--- config.mk ---
export PLATFORM = asap7
export DESIGN_NAME = cmp_search_ctrl
export DESIGN_NICKNAME = d
export VERILOG_FILES = /design/src/rtl/cmp_search_ctrl.sv
export SDC_FILE = /design/constraint.sdc
export NUM_CORES = 1
export LEC_CHECK = 0
export BUFFER_PORTS_ARGS = -buffer_cell BUFx2_ASAP7_75t_R
export CORE_MARGIN = 1.5
export CORE_UTILIZATION = 33
export CORNER = BC
export DETAILED_ROUTE_END_ITERATION = 6
export PLACE_DENSITY = 0.57
export REMOVE_ABC_BUFFERS = 1
export SLEW_MARGIN = 20
export SYNTH_ARGS = -nofsm -noshare
export SYNTH_HDL_FRONTEND = slang
export SYNTH_SLANG_ARGS = --single-unit
--- constraint.sdc ---
# times in ps, capacitances in fF
create_clock -name clk -period 750 [get_ports clk]
set_input_delay 150 -clock clk [delete_from_list [all_inputs] [get_ports clk]]
set_output_delay 150 -clock clk [all_outputs]
set_load 5 [all_outputs]
--- src/rtl/cmp_search_ctrl.sv ---
// Binary-search initiator for a registered magnitude comparator.
// It drives probe values on `a`, samples the great/less/equal flags and converges on the unknown `b`.
module cmp_search_ctrl #(
    parameter int unsigned WIDTH   = 16,
    parameter int unsigned CMP_LAT = 1
) (
    input  logic                       clk,
    input  logic                       rst,
    input  logic                       start,
    output logic [WIDTH-1:0]           probe,
    input  logic                       great,
    input  logic                       less,
    input  logic                       equal,
    output logic                       busy,
    output logic                       done,
    output logic                       hit,
    output logic                       err,
    output logic [WIDTH-1:0]           result,
    output logic [$clog2(WIDTH+2)-1:0] steps
);

    localparam int unsigned STEPS_W = $clog2(WIDTH + 2);
    localparam int unsigned CNT_W   = $clog2(CMP_LAT + 1);

    typedef enum logic [1:0] {
        S_IDLE,
        S_WAIT,
        S_EVAL,
        S_FIN
    } state_t;

    state_t             state_q, state_d;
    logic [WIDTH-1:0]   lo_q, lo_d;
    logic [WIDTH-1:0]   hi_q, hi_d;
    logic [WIDTH-1:0]   probe_q, probe_d;
    logic [CNT_W-1:0]   cnt_q, cnt_d;
    logic [STEPS_W-1:0] steps_q, steps_d;
    logic               busy_q, busy_d;
    logic               done_q, done_d;
    logic               hit_q, hit_d;
    logic               err_q, err_d;
    logic [WIDTH-1:0]   result_q, result_d;

    // Midpoint computed one bit wider so lo+hi cannot overflow.
    function automatic logic [WIDTH-1:0] mid(input logic [WIDTH-1:0] l, input logic [WIDTH-1:0] h);
        logic [WIDTH:0] sum;
        sum = {1'b0, l} + {1'b0, h};
        return sum[WIDTH:1];
    endfunction

    always_ff @(posedge clk) begin
        if (rst) begin
            state_q  <= S_IDLE;
            lo_q     <= '0;
            hi_q     <= '0;
            probe_q  <= '0;
            cnt_q    <= '0;
            steps_q  <= '0;
            busy_q   <= 1'b0;
            done_q   <= 1'b0;
            hit_q    <= 1'b0;
            err_q    <= 1'b0;
            result_q <= '0;
        end else begin
            state_q  <= state_d;
            lo_q     <= lo_d;
            hi_q     <= hi_d;
            probe_q  <= probe_d;
            cnt_q    <= cnt_d;
            steps_q  <= steps_d;
            busy_q   <= busy_d;
            done_q   <= done_d;
            hit_q    <= hit_d;
            err_q    <= err_d;
            result_q <= result_d;
        end
    end

    always_comb begin
        state_d  = state_q;
        lo_d     = lo_q;
        hi_d     = hi_q;
        probe_d  = probe_q;
        cnt_d    = cnt_q;
        steps_d  = steps_q;
        busy_d   = busy_q;
        done_d   = 1'b0;
        hit_d    = hit_q;
        err_d    = err_q;
        result_d = result_q;

        case (state_q)
            S_IDLE: begin
                if (start) begin
                    lo_d    = '0;
                    hi_d    = '1;
                    probe_d = mid('0, '1);
                    steps_d = STEPS_W'(1);
                    hit_d   = 1'b0;
                    err_d   = 1'b0;
                    cnt_d   = CNT_W'(CMP_LAT);
                    busy_d  = 1'b1;
                    state_d = S_WAIT;
                end
            end

            // Hold the probe until the comparator flags reflect it.
            S_WAIT: begin
                cnt_d = cnt_q - CNT_W'(1);
                if (cnt_q == CNT_W'(1)) begin
                    state_d = S_EVAL;
                end
            end

            S_EVAL: begin
                result_d = probe_q;
                case ({great, less, equal})
                    3'b001: begin
                        hit_d   = 1'b1;
                        done_d  = 1'b1;
                        busy_d  = 1'b0;
                        state_d = S_FIN;
                    end
                    3'b100: begin
                        if (probe_q == lo_q) begin
                            err_d   = 1'b1;
                            done_d  = 1'b1;
                            busy_d  = 1'b0;
                            state_d = S_FIN;
                        end else begin
                            hi_d    = probe_q - WIDTH'(1);
                            probe_d = mid(lo_q, probe_q - WIDTH'(1));
                            steps_d = steps_q + STEPS_W'(1);
                            cnt_d   = CNT_W'(CMP_LAT);
                            state_d = S_WAIT;
                        end
                    end
                    3'b010: begin
                        if (probe_q == hi_q) begin
                            err_d   = 1'b1;
                            done_d  = 1'b1;
                            busy_d  = 1'b0;
                            state_d = S_FIN;
                        end else begin
                            lo_d    = probe_q + WIDTH'(1);
                            probe_d = mid(probe_q + WIDTH'(1), hi_q);
                            steps_d = steps_q + STEPS_W'(1);
                            cnt_d   = CNT_W'(CMP_LAT);
                            state_d = S_WAIT;
                        end
                    end
                    default: begin
                        hit_d   = 1'b0;
                        err_d   = 1'b1;
                        done_d  = 1'b1;
                        busy_d  = 1'b0;
                        state_d = S_FIN;
                    end
                endcase
            end

            S_FIN: begin
                state_d = S_IDLE;
            end

            default: begin
                state_d = S_IDLE;
            end
        endcase
    end

    assign probe  = probe_q;
    assign busy   = busy_q;
    assign done   = done_q;
    assign hit    = hit_q;
    assign err    = err_q;
    assign result = result_q;
    assign steps  = steps_q;

endmodule

==> After elaboration in Yosys (flattened, before gate mapping) <==
Cells that the tools add are included.
{ "totals": {"regBits": 76, "in_bits": 6, "output_inout_bits": 41, "word_cells": 95} }
{ "op_classes": {"addsub": 6, "eq_ne": 21, "muxes": 43, "n_bitwise": 1, "reduce_logical": 13} }
{ "ops": {"columns": ["cell", "count"], "rows": [
  ["16-bit 2-to-1 mux", 9],
  ["16-bit one-hot mux with 2 select lines", 4],
  ["16-bit by 16-bit adder with 17-bit output", 2],
  ["16-bit equality test", 2],
  ["5-bit one-hot mux with 2 select lines", 2],
  ["16-bit by 1-bit adder with 16-bit output (second input constant)", 1],
  ["16-bit by 1-bit subtractor with 16-bit output (second input constant)", 1],
  ["5-bit 2-to-1 mux", 3],
  ["5-bit AND reduction", 3],
  ["2-bit inequality test (second input constant)", 7],
  ["1-bit one-hot mux with 2 select lines", 7],
  ["3-bit inequality test (second input constant)", 4],
  ["4-bit AND reduction", 3],
  ["1-bit 2-to-1 mux", 10],
  ["2-bit 2-to-1 mux", 4],
  ["2-bit one-hot mux with 4 select lines", 1],
  ["1-bit one-hot mux with 3 select lines", 2],
  ["5-bit by 1-bit adder with 5-bit output (second input constant)", 1],
  ["2-bit equality test (second input constant)", 2],
  ["2-bit one-hot mux with 2 select lines", 1],
  ["2-bit OR reduction", 2],
  ["3-bit by 1-bit equality test with 1-bit output (second input constant)", 1],
  ["3-bit by 2-bit equality test with 1-bit output (second input constant)", 1],
  ["3-bit equality test (second input constant)", 1],
  ["10 further kinds", 10]
]} }

==> Depth between registers and ports, before layout <==
Gate-level depths: netlist of run 1.
{ "logic_depth": {"word_depth": 5, "depth_mapped": 18, "depth_no_buf": 16} }

==> Least setup slack after synthesis of run 1 <==
OpenSTA, ideal clock, no wires.
{ "synth_path": {"kind": "register to register", "from": "register probe_q[0], in the netlist probe[0]", "to": "register probe_q[9], in the netlist probe[9]", "arrival_time_ps": 380.2, "path_slack_ps": 359.7, "stages_incl_launch_ff": 19, "path_buffers": 2, "synth_period_minus_slack_ps": 390.3, "cell_sequence": "DFFHQNx1 > BUFx4f > BUFx4f > NOR2x1 > AO221x1 > INVx1 > FAx1 > INVx1 > FAx1 > OR3x1 > OR4x1 > OA211x2 > AO21x1 > AOI22x1 > AO21x1 > XOR2x2 > AO21x1 > AO21x1 > OA211x2"} }
{ "synth_between": {"elab_chain_len": 5} }
{ "synth_lines": {"columns": ["element", "line_no", "rtl"], "rows": [
  ["from (decl)", "35", "logic [WIDTH-1:0] probe_q, probe_d;"],
  ["from (signal assigned)", "68", "probe_q <= probe_d;"],
  ["16-bit by 1-bit adder with 16-bit output or 16-bit by 1-bit subtractor with 16-bit output (tied branches)", "146, 132", null],
  ["16-bit by 16-bit adder with 17-bit output", "47", "sum = {1'b0, l} + {1'b0, h};"],
  ["16-bit 2-to-1 mux, on equally long branches", "139, 125", null],
  ["16-bit one-hot mux with 2 select lines", "117", "case ({great, less, equal})"],
  ["16-bit one-hot mux with 2 select lines", "92", "case (state_q)"]
]} }
Parallel ways exist; a longest one is shown, timed or not. The select of a mux whose other input is x is not followed.
A chain may end at the register's enable or synchronous reset.

==> Final worst setup path of run 1 <==
{ "layout_path": {"from": "register probe_q[0], in the netlist probe[0]", "to": "register probe_q[13], in the netlist probe[13]"} }
The elaborated chain is that of the path after synthesis.

==> flow_summary.ini, run 1 <==
[detailed_routing]
drt-total-wl_mm = 2.431
route.detailed.vias_per_inst = 7.812
detail_route.wirelength.m2_mm = 1.050
post-route-drc-count = 0
dr.first_iter.drc_count = 200
drt_pass1_iterations = 4
vias = 7203
antenna_violating_nets_post_route = 0
routed_wire_length_per_instance_um = 2.637
m4RoutedLength_um = 183
routed-wl-m3_mm = 1.161

[sta]
timing.final.max_slew_violations = 0
grt_setup_unrepaired = false
period_share = 0.5844
final_critical_path_setup_slack_ps = 311.7
maxClockFrequency_ghz = 2.281
finalSetupViolCount = 0
final.hold.worst_slack_ps = 48.93
skew_ps = 3.494
layout_min_cycle_time_ps = 438.3
hold_viol_final = 0
final.setup.tns_ps = 0
tightest_slew_ps = 187.7
max-slew-margin-rel = 0.4136

[layout]
post_route_cells_drive_above_1_share = 0.4158
postLayoutCoreUtil = 0.3515
final_nets = 799
synthToLayoutAreaGrowth_pct = 5.057
final_antenna_diode_count = 0

[placement]
dp_hpwl_mm = 1.754
placement.setup.worst_slack_ps = 309.0
portBuffers = 46
place.gp.congestion = 0.5794

[synth]
asyncSetResetFlopFracSynth = 0
post_synth.cell_area_avg_um2 = 0.1236
syn-cell-area_um2 = 97.73
yosysUniqueCellTypes = 45
post-synth-top-area-cell = DFFHQNx1_ASAP7_75t_R
most_instantiated_flip_flop_cell_in_the_synthesis_netlist = DFFHQNx1_ASAP7_75t_R
yosysWarningCount = 1
yosys.area.top_type_share = 0.2268
portion_of_the_post_synthesis_area_used_by_sequential_elements = 0.2268
syn-instance-count = 791
post_synth_main_area_contributors = DFFHQNx1_ASAP7_75t_R 23%, XNOR2x2_ASAP7_75t_R 12%, AO21x1_ASAP7_75t_R 5.6%, OA21x2_ASAP7_75t_R 5.0%, AO221x1_ASAP7_75t_R 4.6%
synth_top_cells_by_count = 88 x INVx1_ASAP7_75t_R, 76 x DFFHQNx1_ASAP7_75t_R, 72 x XNOR2x2_ASAP7_75t_R, 63 x AO21x1_ASAP7_75t_R, 48 x OA21x2_ASAP7_75t_R
postSynthRegisterBits = 76
synth.most_common_cell = INVx1_ASAP7_75t_R

[clock_tree]
cts_repair_resize_count = 0
tritoncts = built
worstSkewPairLatency_ps = 49
clkSinkCount = 76
clock-root-buffer = BUFx4_ASAP7_75t_R
cts_buffer_depth = 2
htree_num_levels = 3
cts.clk_slew.worst_paths_ps = 21
postCtsSetupBuffers = 0
cts_hold_buf = 0
cts-buffers-inserted = 9

[grt]
pin_count_of_the_biggest_net_entering_global_routing = 40
number_of_global_route_vias_before_repair = 6173
grt_remaining_overflow = 0
grt_pass1_wl_mm = 3.591
grt.total_usage = 0.07053

[power_and_ir_drop]
worst_ir_drop_vdd_v = 0.001913
powerDensity_nw_per_um2 = 5510
total_power_draw_mw = 0.5657
static-leakage-power_nw = 69.06

[critical_path]
crit_type = reg -> reg
start_kind = flip-flop
timing.critical_path.required_ps = 791
setup.reg_to_reg.worst_slack_ps = 312
critPathArrivalTime_ps = 480
crit_path_max_fanout = 20
crit_chain = NOR2x1 -> AO221x1 -> INVx1 -> FAx1 -> INVx1 -> FAx1 -> OR3x1 -> OR4x1 -> OA211x2 -> AO21x1 -> AOI22x1 -> AOI21x1 -> OA21x2 -> XOR2x1 -> AO221x1 -> AOI211x1
capturing_instance_or_port_of_the_critical_path = probe[13]
worst_path_largest_cell_delay_ps = 87
critPathLaunch = probe[0]
cpMaxStageDelayCell = DFFHQNx1_ASAP7_75t_R
r2r_start = probe[0]
endpoint_kind = flip-flop
reg2reg_depth = 16
endpoint_of_the_lowest_slack_register_to_register_path = probe[13]

[run_status]
status = complete, no violations

[run]
drv.max_cap_violation_count = 0

[floorplan]
die_width_um = 20.21
core_area_um2 = 292.1
die_area_um2 = 408.4
floorplan.initialDensity = 0.3346
rows = 63
chipHeight_um = 20.21
design.portCount = 47

[hold_path]
worstHoldPathCells = 2
hold_class = reg -> reg
-- logic make-up (layout without fill, tap and decap cells) --
| logic type | Yosys count | after routing | share of synthesized area |
|---|---|---|---|
| buf+inv | 149 | 154 | 0.09100 |
| compound gates | 219 | 219 | 0.2644 |
| flops | 76 | 76 | 0.2268 |
| xor+xnor | 103 | 103 | 0.1698 |
| fa+ha+maj | 18 | 18 | 0.02566 |
| simple gates | 226 | 226 | 0.2224 |
-- flip-flops by register name, indices dropped and copies added (netlist names) --
register,count
busy,1
cnt_q,1
done,1
err,1
hi_q,16
hit,1
lo_q,16
probe,16
result,16
state_q,2
steps,5
-- worst max-delay path, delay by kind of cell (launching register included) --
family,cells,cell delay (ps)
AO/OA/AOI/OAI,8,160
AND/OR/NAND/NOR,3,89
flip-flops,1,87
adder cells (fa/ha/maj),2,46
buffers and inverters,2,26
XOR/XNOR,1,17
-- where the power goes --
group	leakage [nW]	switching [mW]	total (mW)	internal [mW]
combinational	54.3	0.103	0.215	0.112
clock	2.47	0.0621	0.157	0.0952
sequential	12.3	0.0271	0.194	0.167
-- routing by layer --
metal	vias to the layer above	global-route usage	share of wire
M1	2740	-	-
M2	4032	0.1702	0.43
M3	383	0.1399	0.48
M4	48	0.01852	0.075
M5	0	0.01264	0.014
M6	0	0	0
M7	-	0	0
-- worst min path at each step --
stage | start | to | slack, ps
CTS | steps[3] | steps[3] | 49
global route | steps[3] | steps[3] | 50
finish | steps[3] | steps[3] | 49
detailed placement | steps[3] | steps[3] | 48
global placement | steps[3] | steps[3] | 48
floorplan | hi_q[1] | hi_q[1] | 44
-- cells in the final DEF, fill, tap and decap left out, types with 29 or more instances in the layout --
cell type	n
OA21x2_ASAP7_75t_R	48
INVx1_ASAP7_75t_R	88
OR3x1_ASAP7_75t_R	33
DFFHQNx1_ASAP7_75t_R	76
BUFx2_ASAP7_75t_R	46
AND2x2_ASAP7_75t_R	32
OA211x2_ASAP7_75t_R	29
AO21x1_ASAP7_75t_R	63
NOR2x1_ASAP7_75t_R	29
XNOR2x2_ASAP7_75t_R	72
AND3x1_ASAP7_75t_R	38
AO221x1_ASAP7_75t_R	31
-- metrics by stage --
step	cells	cell area [µm²]
after global routing	922	102.7
after detailed placement	906	99.95
after global placement	906	99.95
after CTS	922	102.7
after floorplan	734	92.92
final	922	102.7
-- cell type report --
class | instances | area, µm²
fill | 1381 | 189.4
multi-input combinational | 566 | 66.67
sequential | 76 | 22.16
inverter | 92 | 4.082
tap | 126 | 3.674
timing repair buffer | 46 | 3.353
clock buffer | 15 | 2.610
clock inverter | 1 | 0.1166
(Power assumes the default switching activity.)
==> inputs of run 2 (changes only) <==
Settings changed: PLACE_DENSITY 0.57 to 0.58.
Clock period 750 ps to 380 ps, I/O delays scaled along.
==> flow_summary.ini, run 2 (same netlist as run 1, synthesis figures left out) <==
[critical_path]
worst_path_largest_cell_delay_ps = 48
capturing_instance_or_port_of_the_critical_path = probe[13]
timing.critical_path.required_ps = 420
crit_chain = NOR2x1 -> AO221x1 -> INVx1 -> FAx1 -> INVx1 -> FAx1 -> BUFx3 -> OA21x2 -> AO22x1 -> AO32x1 -> AO21x1 -> AOI22x1 -> AOI21x1 -> OA21x2 -> XOR2x1 -> AO221x1 -> AOI211x1
r2r_start = probe[0]
cpMaxStageDelayCell = DFFHQNx1_ASAP7_75t_R
reg2reg_depth = 17
setup.reg_to_reg.worst_slack_ps = 17
crit_path_max_fanout = 4
critPathArrivalTime_ps = 404
endpoint_of_the_lowest_slack_register_to_register_path = probe[13]
endpoint_kind = flip-flop
crit_type = reg -> reg
start_kind = flip-flop
critPathLaunch = probe[0]

[sta]
hold_viol_final = 0
maxClockFrequency_ghz = 2.753
tightest_slew_ps = 146.8
final.setup.tns_ps = 0
finalSetupViolCount = 0
grt_setup_unrepaired = false
period_share = 0.9559
layout_min_cycle_time_ps = 363.2
final_critical_path_setup_slack_ps = 16.76
timing.final.max_slew_violations = 0
max-slew-margin-rel = 0.5411
skew_ps = 4.439

[power_and_ir_drop]
static-leakage-power_nw = 71.53
worst_ir_drop_vdd_v = 0.002817
powerDensity_nw_per_um2 = 10320

[detailed_routing]
drt-total-wl_mm = 2.531
antenna_violating_nets_post_route = 0
post-route-drc-count = 0
routed_wire_length_per_instance_um = 2.659
m4RoutedLength_um = 216
detail_route.wirelength.m2_mm = 1.092
vias = 7429
route.detailed.vias_per_inst = 7.804
dr.first_iter.drc_count = 211
drt_pass1_iterations = 4
routed-wl-m3_mm = 1.187

[floorplan]
chipHeight_um = 20.21
core_area_um2 = 292.1
die_width_um = 20.21
floorplan.initialDensity = 0.3346
design.portCount = 47
die_area_um2 = 408.4
rows = 63

[clock_tree]
cts_hold_buf = 0
worstSkewPairLatency_ps = 51
tritoncts = built
htree_num_levels = 3
clock-root-buffer = BUFx4_ASAP7_75t_R
clkSinkCount = 76
cts.clk_slew.worst_paths_ps = 21
cts-buffers-inserted = 9
cts_buffer_depth = 2

[placement]
postPlaceCellArea_um2 = 102.5
portBuffers = 46
placement.setup.worst_slack_ps = 12.72
place.gp.congestion = 0.5857
dp_hpwl_mm = 1.850

[layout]
finished_layout_cell_area_um2 = 104.8
commonest_non_fill_non_tap_cell_in_the_layout = INVx1_ASAP7_75t_R
postLayoutCoreUtil = 0.3588
fillers = 1427
post_route_cells_drive_above_1_share = 0.4370
synthToLayoutAreaGrowth_pct = 7.235
final_antenna_diode_count = 0
final_nets = 829
most-common-layout-cells = 88 x INVx1_ASAP7_75t_R, 76 x DFFHQNx1_ASAP7_75t_R, 72 x XNOR2x2_ASAP7_75t_R

[grt]
number_of_global_route_vias_before_repair = 6443
grt_pass1_wl_mm = 3.751
grt.total_usage = 0.07347
grt_remaining_overflow = 0
pin_count_of_the_biggest_net_entering_global_routing = 39

[hold_path]
worstHoldPathCells = 1
hold_class = reg -> reg

[run]
drv.max_cap_violation_count = 0

[run_status]
status = complete, no violations
==> run 2: cell count changes in the layout (fill, tap and decap cells not counted), sizes merged <==
cell,before,now
BUF,61,87
INV,93,97
==> run 2: where the power goes <==
part / switching (mW) / internal, mW
combinational: 0.230 / 0.232
sequential: 0.0311 / 0.329
clock: 0.138 / 0.122
==> run 2: layout make-up <==
| cell class | instances | area [µm²] | share of cell area |
|---|---|---|---|
| flip-flops and latches | 76 | 22.16 | 0.2115 |
| clock buffers | 11 | 1.589 | 0.01516 |
| repair buffers | 76 | 6.036 | 0.05760 |
| well taps | 126 | 3.674 | 0.03506 |
| inverters | 92 | 4.082 | 0.03895 |
| clock inverters | 5 | 0.5832 | 0.005565 |
| multi-input cells | 566 | 66.67 | 0.6362 |
==> run 2: critical path: cells and delay by family, from the launching register on <==
kind | cells | cell delay (ps)
compound gates | 10 | 189
xor+xnor | 1 | 17
fa+ha+maj | 2 | 34
buf+inv | 3 | 47
flops | 1 | 48
simple gates | 1 | 16
==> run 2: worst min-delay path by stage <==
stage	start	endpoint	slack (ps)
2_1_floorplan	hi_q[1]	hi_q[1]	44
3_3_place_gp	hi_q[1]	hi_q[1]	47
3_5_place_dp	hi_q[1]	hi_q[1]	47
4_1_cts	hi_q[1]	hi_q[1]	48
5_1_grt	hi_q[1]	hi_q[1]	49
6_report	hi_q[1]	hi_q[1]	48
==> run 2: per-layer routing <==
layer / vias up / global-route usage / share of wire
M7: - / 0 / 0
M6: 0 / 0 / 0
M5: 0 / 0.01057 / 0.013
M4: 37 / 0.01767 / 0.085
M3: 437 / 0.1438 / 0.47
M2: 4158 / 0.1832 / 0.43
M1: 2797 / - / -
==> run 2: metrics by stage <==
step                hold slack [ps]  std cells  power, mW
CTS                           47.75        950      1.082
finish                        47.70        952      1.081
detailed placement            46.82        934     0.8288
floorplan                     44.47        734     0.7491
global placement              46.94        934     0.8288
global route                  49.10        952      1.111
==> run 2: what timing repair did <==
action | 4_1_cts | 5_1_grt
endpoints found under the setup margin | 0 | 1
resized for setup | 0 | 0
setup buffers | 0 | 2
==> inputs of run 3 (changes only) <==
Settings changed: CORE_MARGIN 1.5 to default.
==> flow_summary.ini, run 3 (same netlist as run 1, synthesis figures left out) <==
[grt]
pin_count_of_the_biggest_net_entering_global_routing = 39
grt.total_usage = 0.08103
number_of_global_route_vias_before_repair = 6449
grt_pass1_wl_mm = 3.685
grt_remaining_overflow = 0

[critical_path]
crit_type = reg -> reg
start_kind = flip-flop
setup.reg_to_reg.worst_slack_ps = 12
cpMaxStageDelayCell = DFFHQNx1_ASAP7_75t_R
crit_path_max_fanout = 4
cp.buffers_inverters = 3
critPathArrivalTime_ps = 408
endpoint_kind = flip-flop
timing.critical_path.required_ps = 420
critPathTopFamily = compound AO/OA/AOI/OAI gates
worst_path_largest_cell_delay_ps = 49
crit_chain = NOR2x1 -> AO221x1 -> INVx1 -> FAx1 -> INVx1 -> FAx1 -> BUFx3 -> OA21x2 -> AO22x1 -> AO32x1 -> AO21x1 -> AOI22x1 -> AOI21x1 -> OA21x2 -> XOR2x1 -> AO221x1 -> AOI211x1

[placement]
place.gp.congestion = 0.5924
dp_hpwl_mm = 1.809
placement.setup.worst_slack_ps = 12.42
portBuffers = 46

[clock_tree]
cts_buffer_depth = 2
tritoncts = built
htree_num_levels = 3
cts.clk_slew.worst_paths_ps = 21
clock-root-buffer = BUFx4_ASAP7_75t_R
cts-buffers-inserted = 9
cts_repair_resize_count = 0
worstSkewPairLatency_ps = 50
clkSinkCount = 76

[sta]
layout_min_cycle_time_ps = 368.2
final_critical_path_setup_slack_ps = 11.78
skew_ps = 4.132
timing.final.max_slew_violations = 0
finalSetupViolCount = 0
maxClockFrequency_ghz = 2.716
max-slew-margin-rel = 0.5442
final.setup.tns_ps = 0
grt_setup_unrepaired = false
tightest_slew_ps = 145.9
period_share = 0.9690
hold_viol_final = 0

[layout]
synthToLayoutAreaGrowth_pct = 7.042
final_antenna_diode_count = 0
fillers = 1431
postLayoutCoreUtil = 0.3581
final_nets = 826
commonest_non_fill_non_tap_cell_in_the_layout = INVx1_ASAP7_75t_R
post_route_cells_drive_above_1_share = 0.4350
most-common-layout-cells = 88 x INVx1_ASAP7_75t_R, 76 x DFFHQNx1_ASAP7_75t_R, 72 x XNOR2x2_ASAP7_75t_R

[run_status]
status = complete, no violations

[power_and_ir_drop]
static-leakage-power_nw = 71.26
total_power_draw_mw = 1.085
worst_ir_drop_vdd_v = 0.003450
powerDensity_nw_per_um2 = 10370

[floorplan]
chipHeight_um = 19.21
die_width_um = 19.21
design.portCount = 47
die_area_um2 = 369.0
core_area_um2 = 292.1
floorplan.initialDensity = 0.3346
rows = 63

[detailed_routing]
routed_wire_length_per_instance_um = 2.630
route.detailed.vias_per_inst = 7.904
antenna_violating_nets_post_route = 0
vias = 7501
drt-total-wl_mm = 2.496
dr.first_iter.drc_count = 164
post-route-drc-count = 0
drt_pass1_iterations = 4

[run]
drv.max_cap_violation_count = 0

[hold_path]
hold_class = reg -> reg
run 3: cell types whose count changed in the layout (fill, tap and decap cells not counted):
cell,before,now
BUFx12_ASAP7_75t_R,1,0
BUFx2_ASAP7_75t_R,46,47
BUFx24_ASAP7_75t_R,1,2
BUFx3_ASAP7_75t_R,29,26
BUFx4f_ASAP7_75t_R,0,1
INVx3_ASAP7_75t_R,0,2
INVx5_ASAP7_75t_R,2,0
INVx6_ASAP7_75t_R,2,1
INVx8_ASAP7_75t_R,1,0
run 3: report_power, final:
part / leakage, nW / total [mW] / internal [mW] / switching [mW]
Sequential: 12.3 / 0.362 / 0.329 / 0.0334
Combinational: 57.0 / 0.457 / 0.231 / 0.226
Clock: 1.92 / 0.265 / 0.141 / 0.124
Total: 71.3 / 1.08 / 0.701 / 0.384
run 3: repair_timing:
action,CTS,global route
setup endpoints to repair,0,1
setup buffers,0,1
hold buffers,0,0
run 3: final cells by class:
class	count	area, µm²	area share
Multi-Input combinational cell	566	66.67	0.6373
Sequential cell	76	22.16	0.2118
Timing Repair Buffer	73	5.774	0.05519
Inverter	92	4.082	0.03902
Tap cell	126	3.674	0.03512
Clock buffer	13	1.983	0.01895
Clock inverter	3	0.2624	0.002509
run 3: routing by layer:
layer  track usage  vias up  wire, µm
M1               -     2792         -
M2          0.2007     4257      1064
M3          0.1607      410      1194
M4         0.02157       42       212
M5        0.009490        0        25
M6               0        0         0
M7               0        -         0
run 3: through the flow:
stage	hold WS, ps	instance area (µm²)	cells
2_1_floorplan	44.47	92.92	734
3_3_place_gp	47.04	102.3	932
3_5_place_dp	47.12	102.3	932
4_1_cts	47.89	104.5	948
5_1_grt	50.17	104.6	949
6_report	48.76	104.6	949
run 3: final timing paths:
kind / start / to / cells past startpoint
setup / recovery: probe[0] / probe[13] / 17
hold / removal: hi_q[1] / hi_q[1] / 1
hold reg to reg: hi_q[1] / hi_q[1] / 1
setup reg to reg: probe[0] / probe[13] / 17
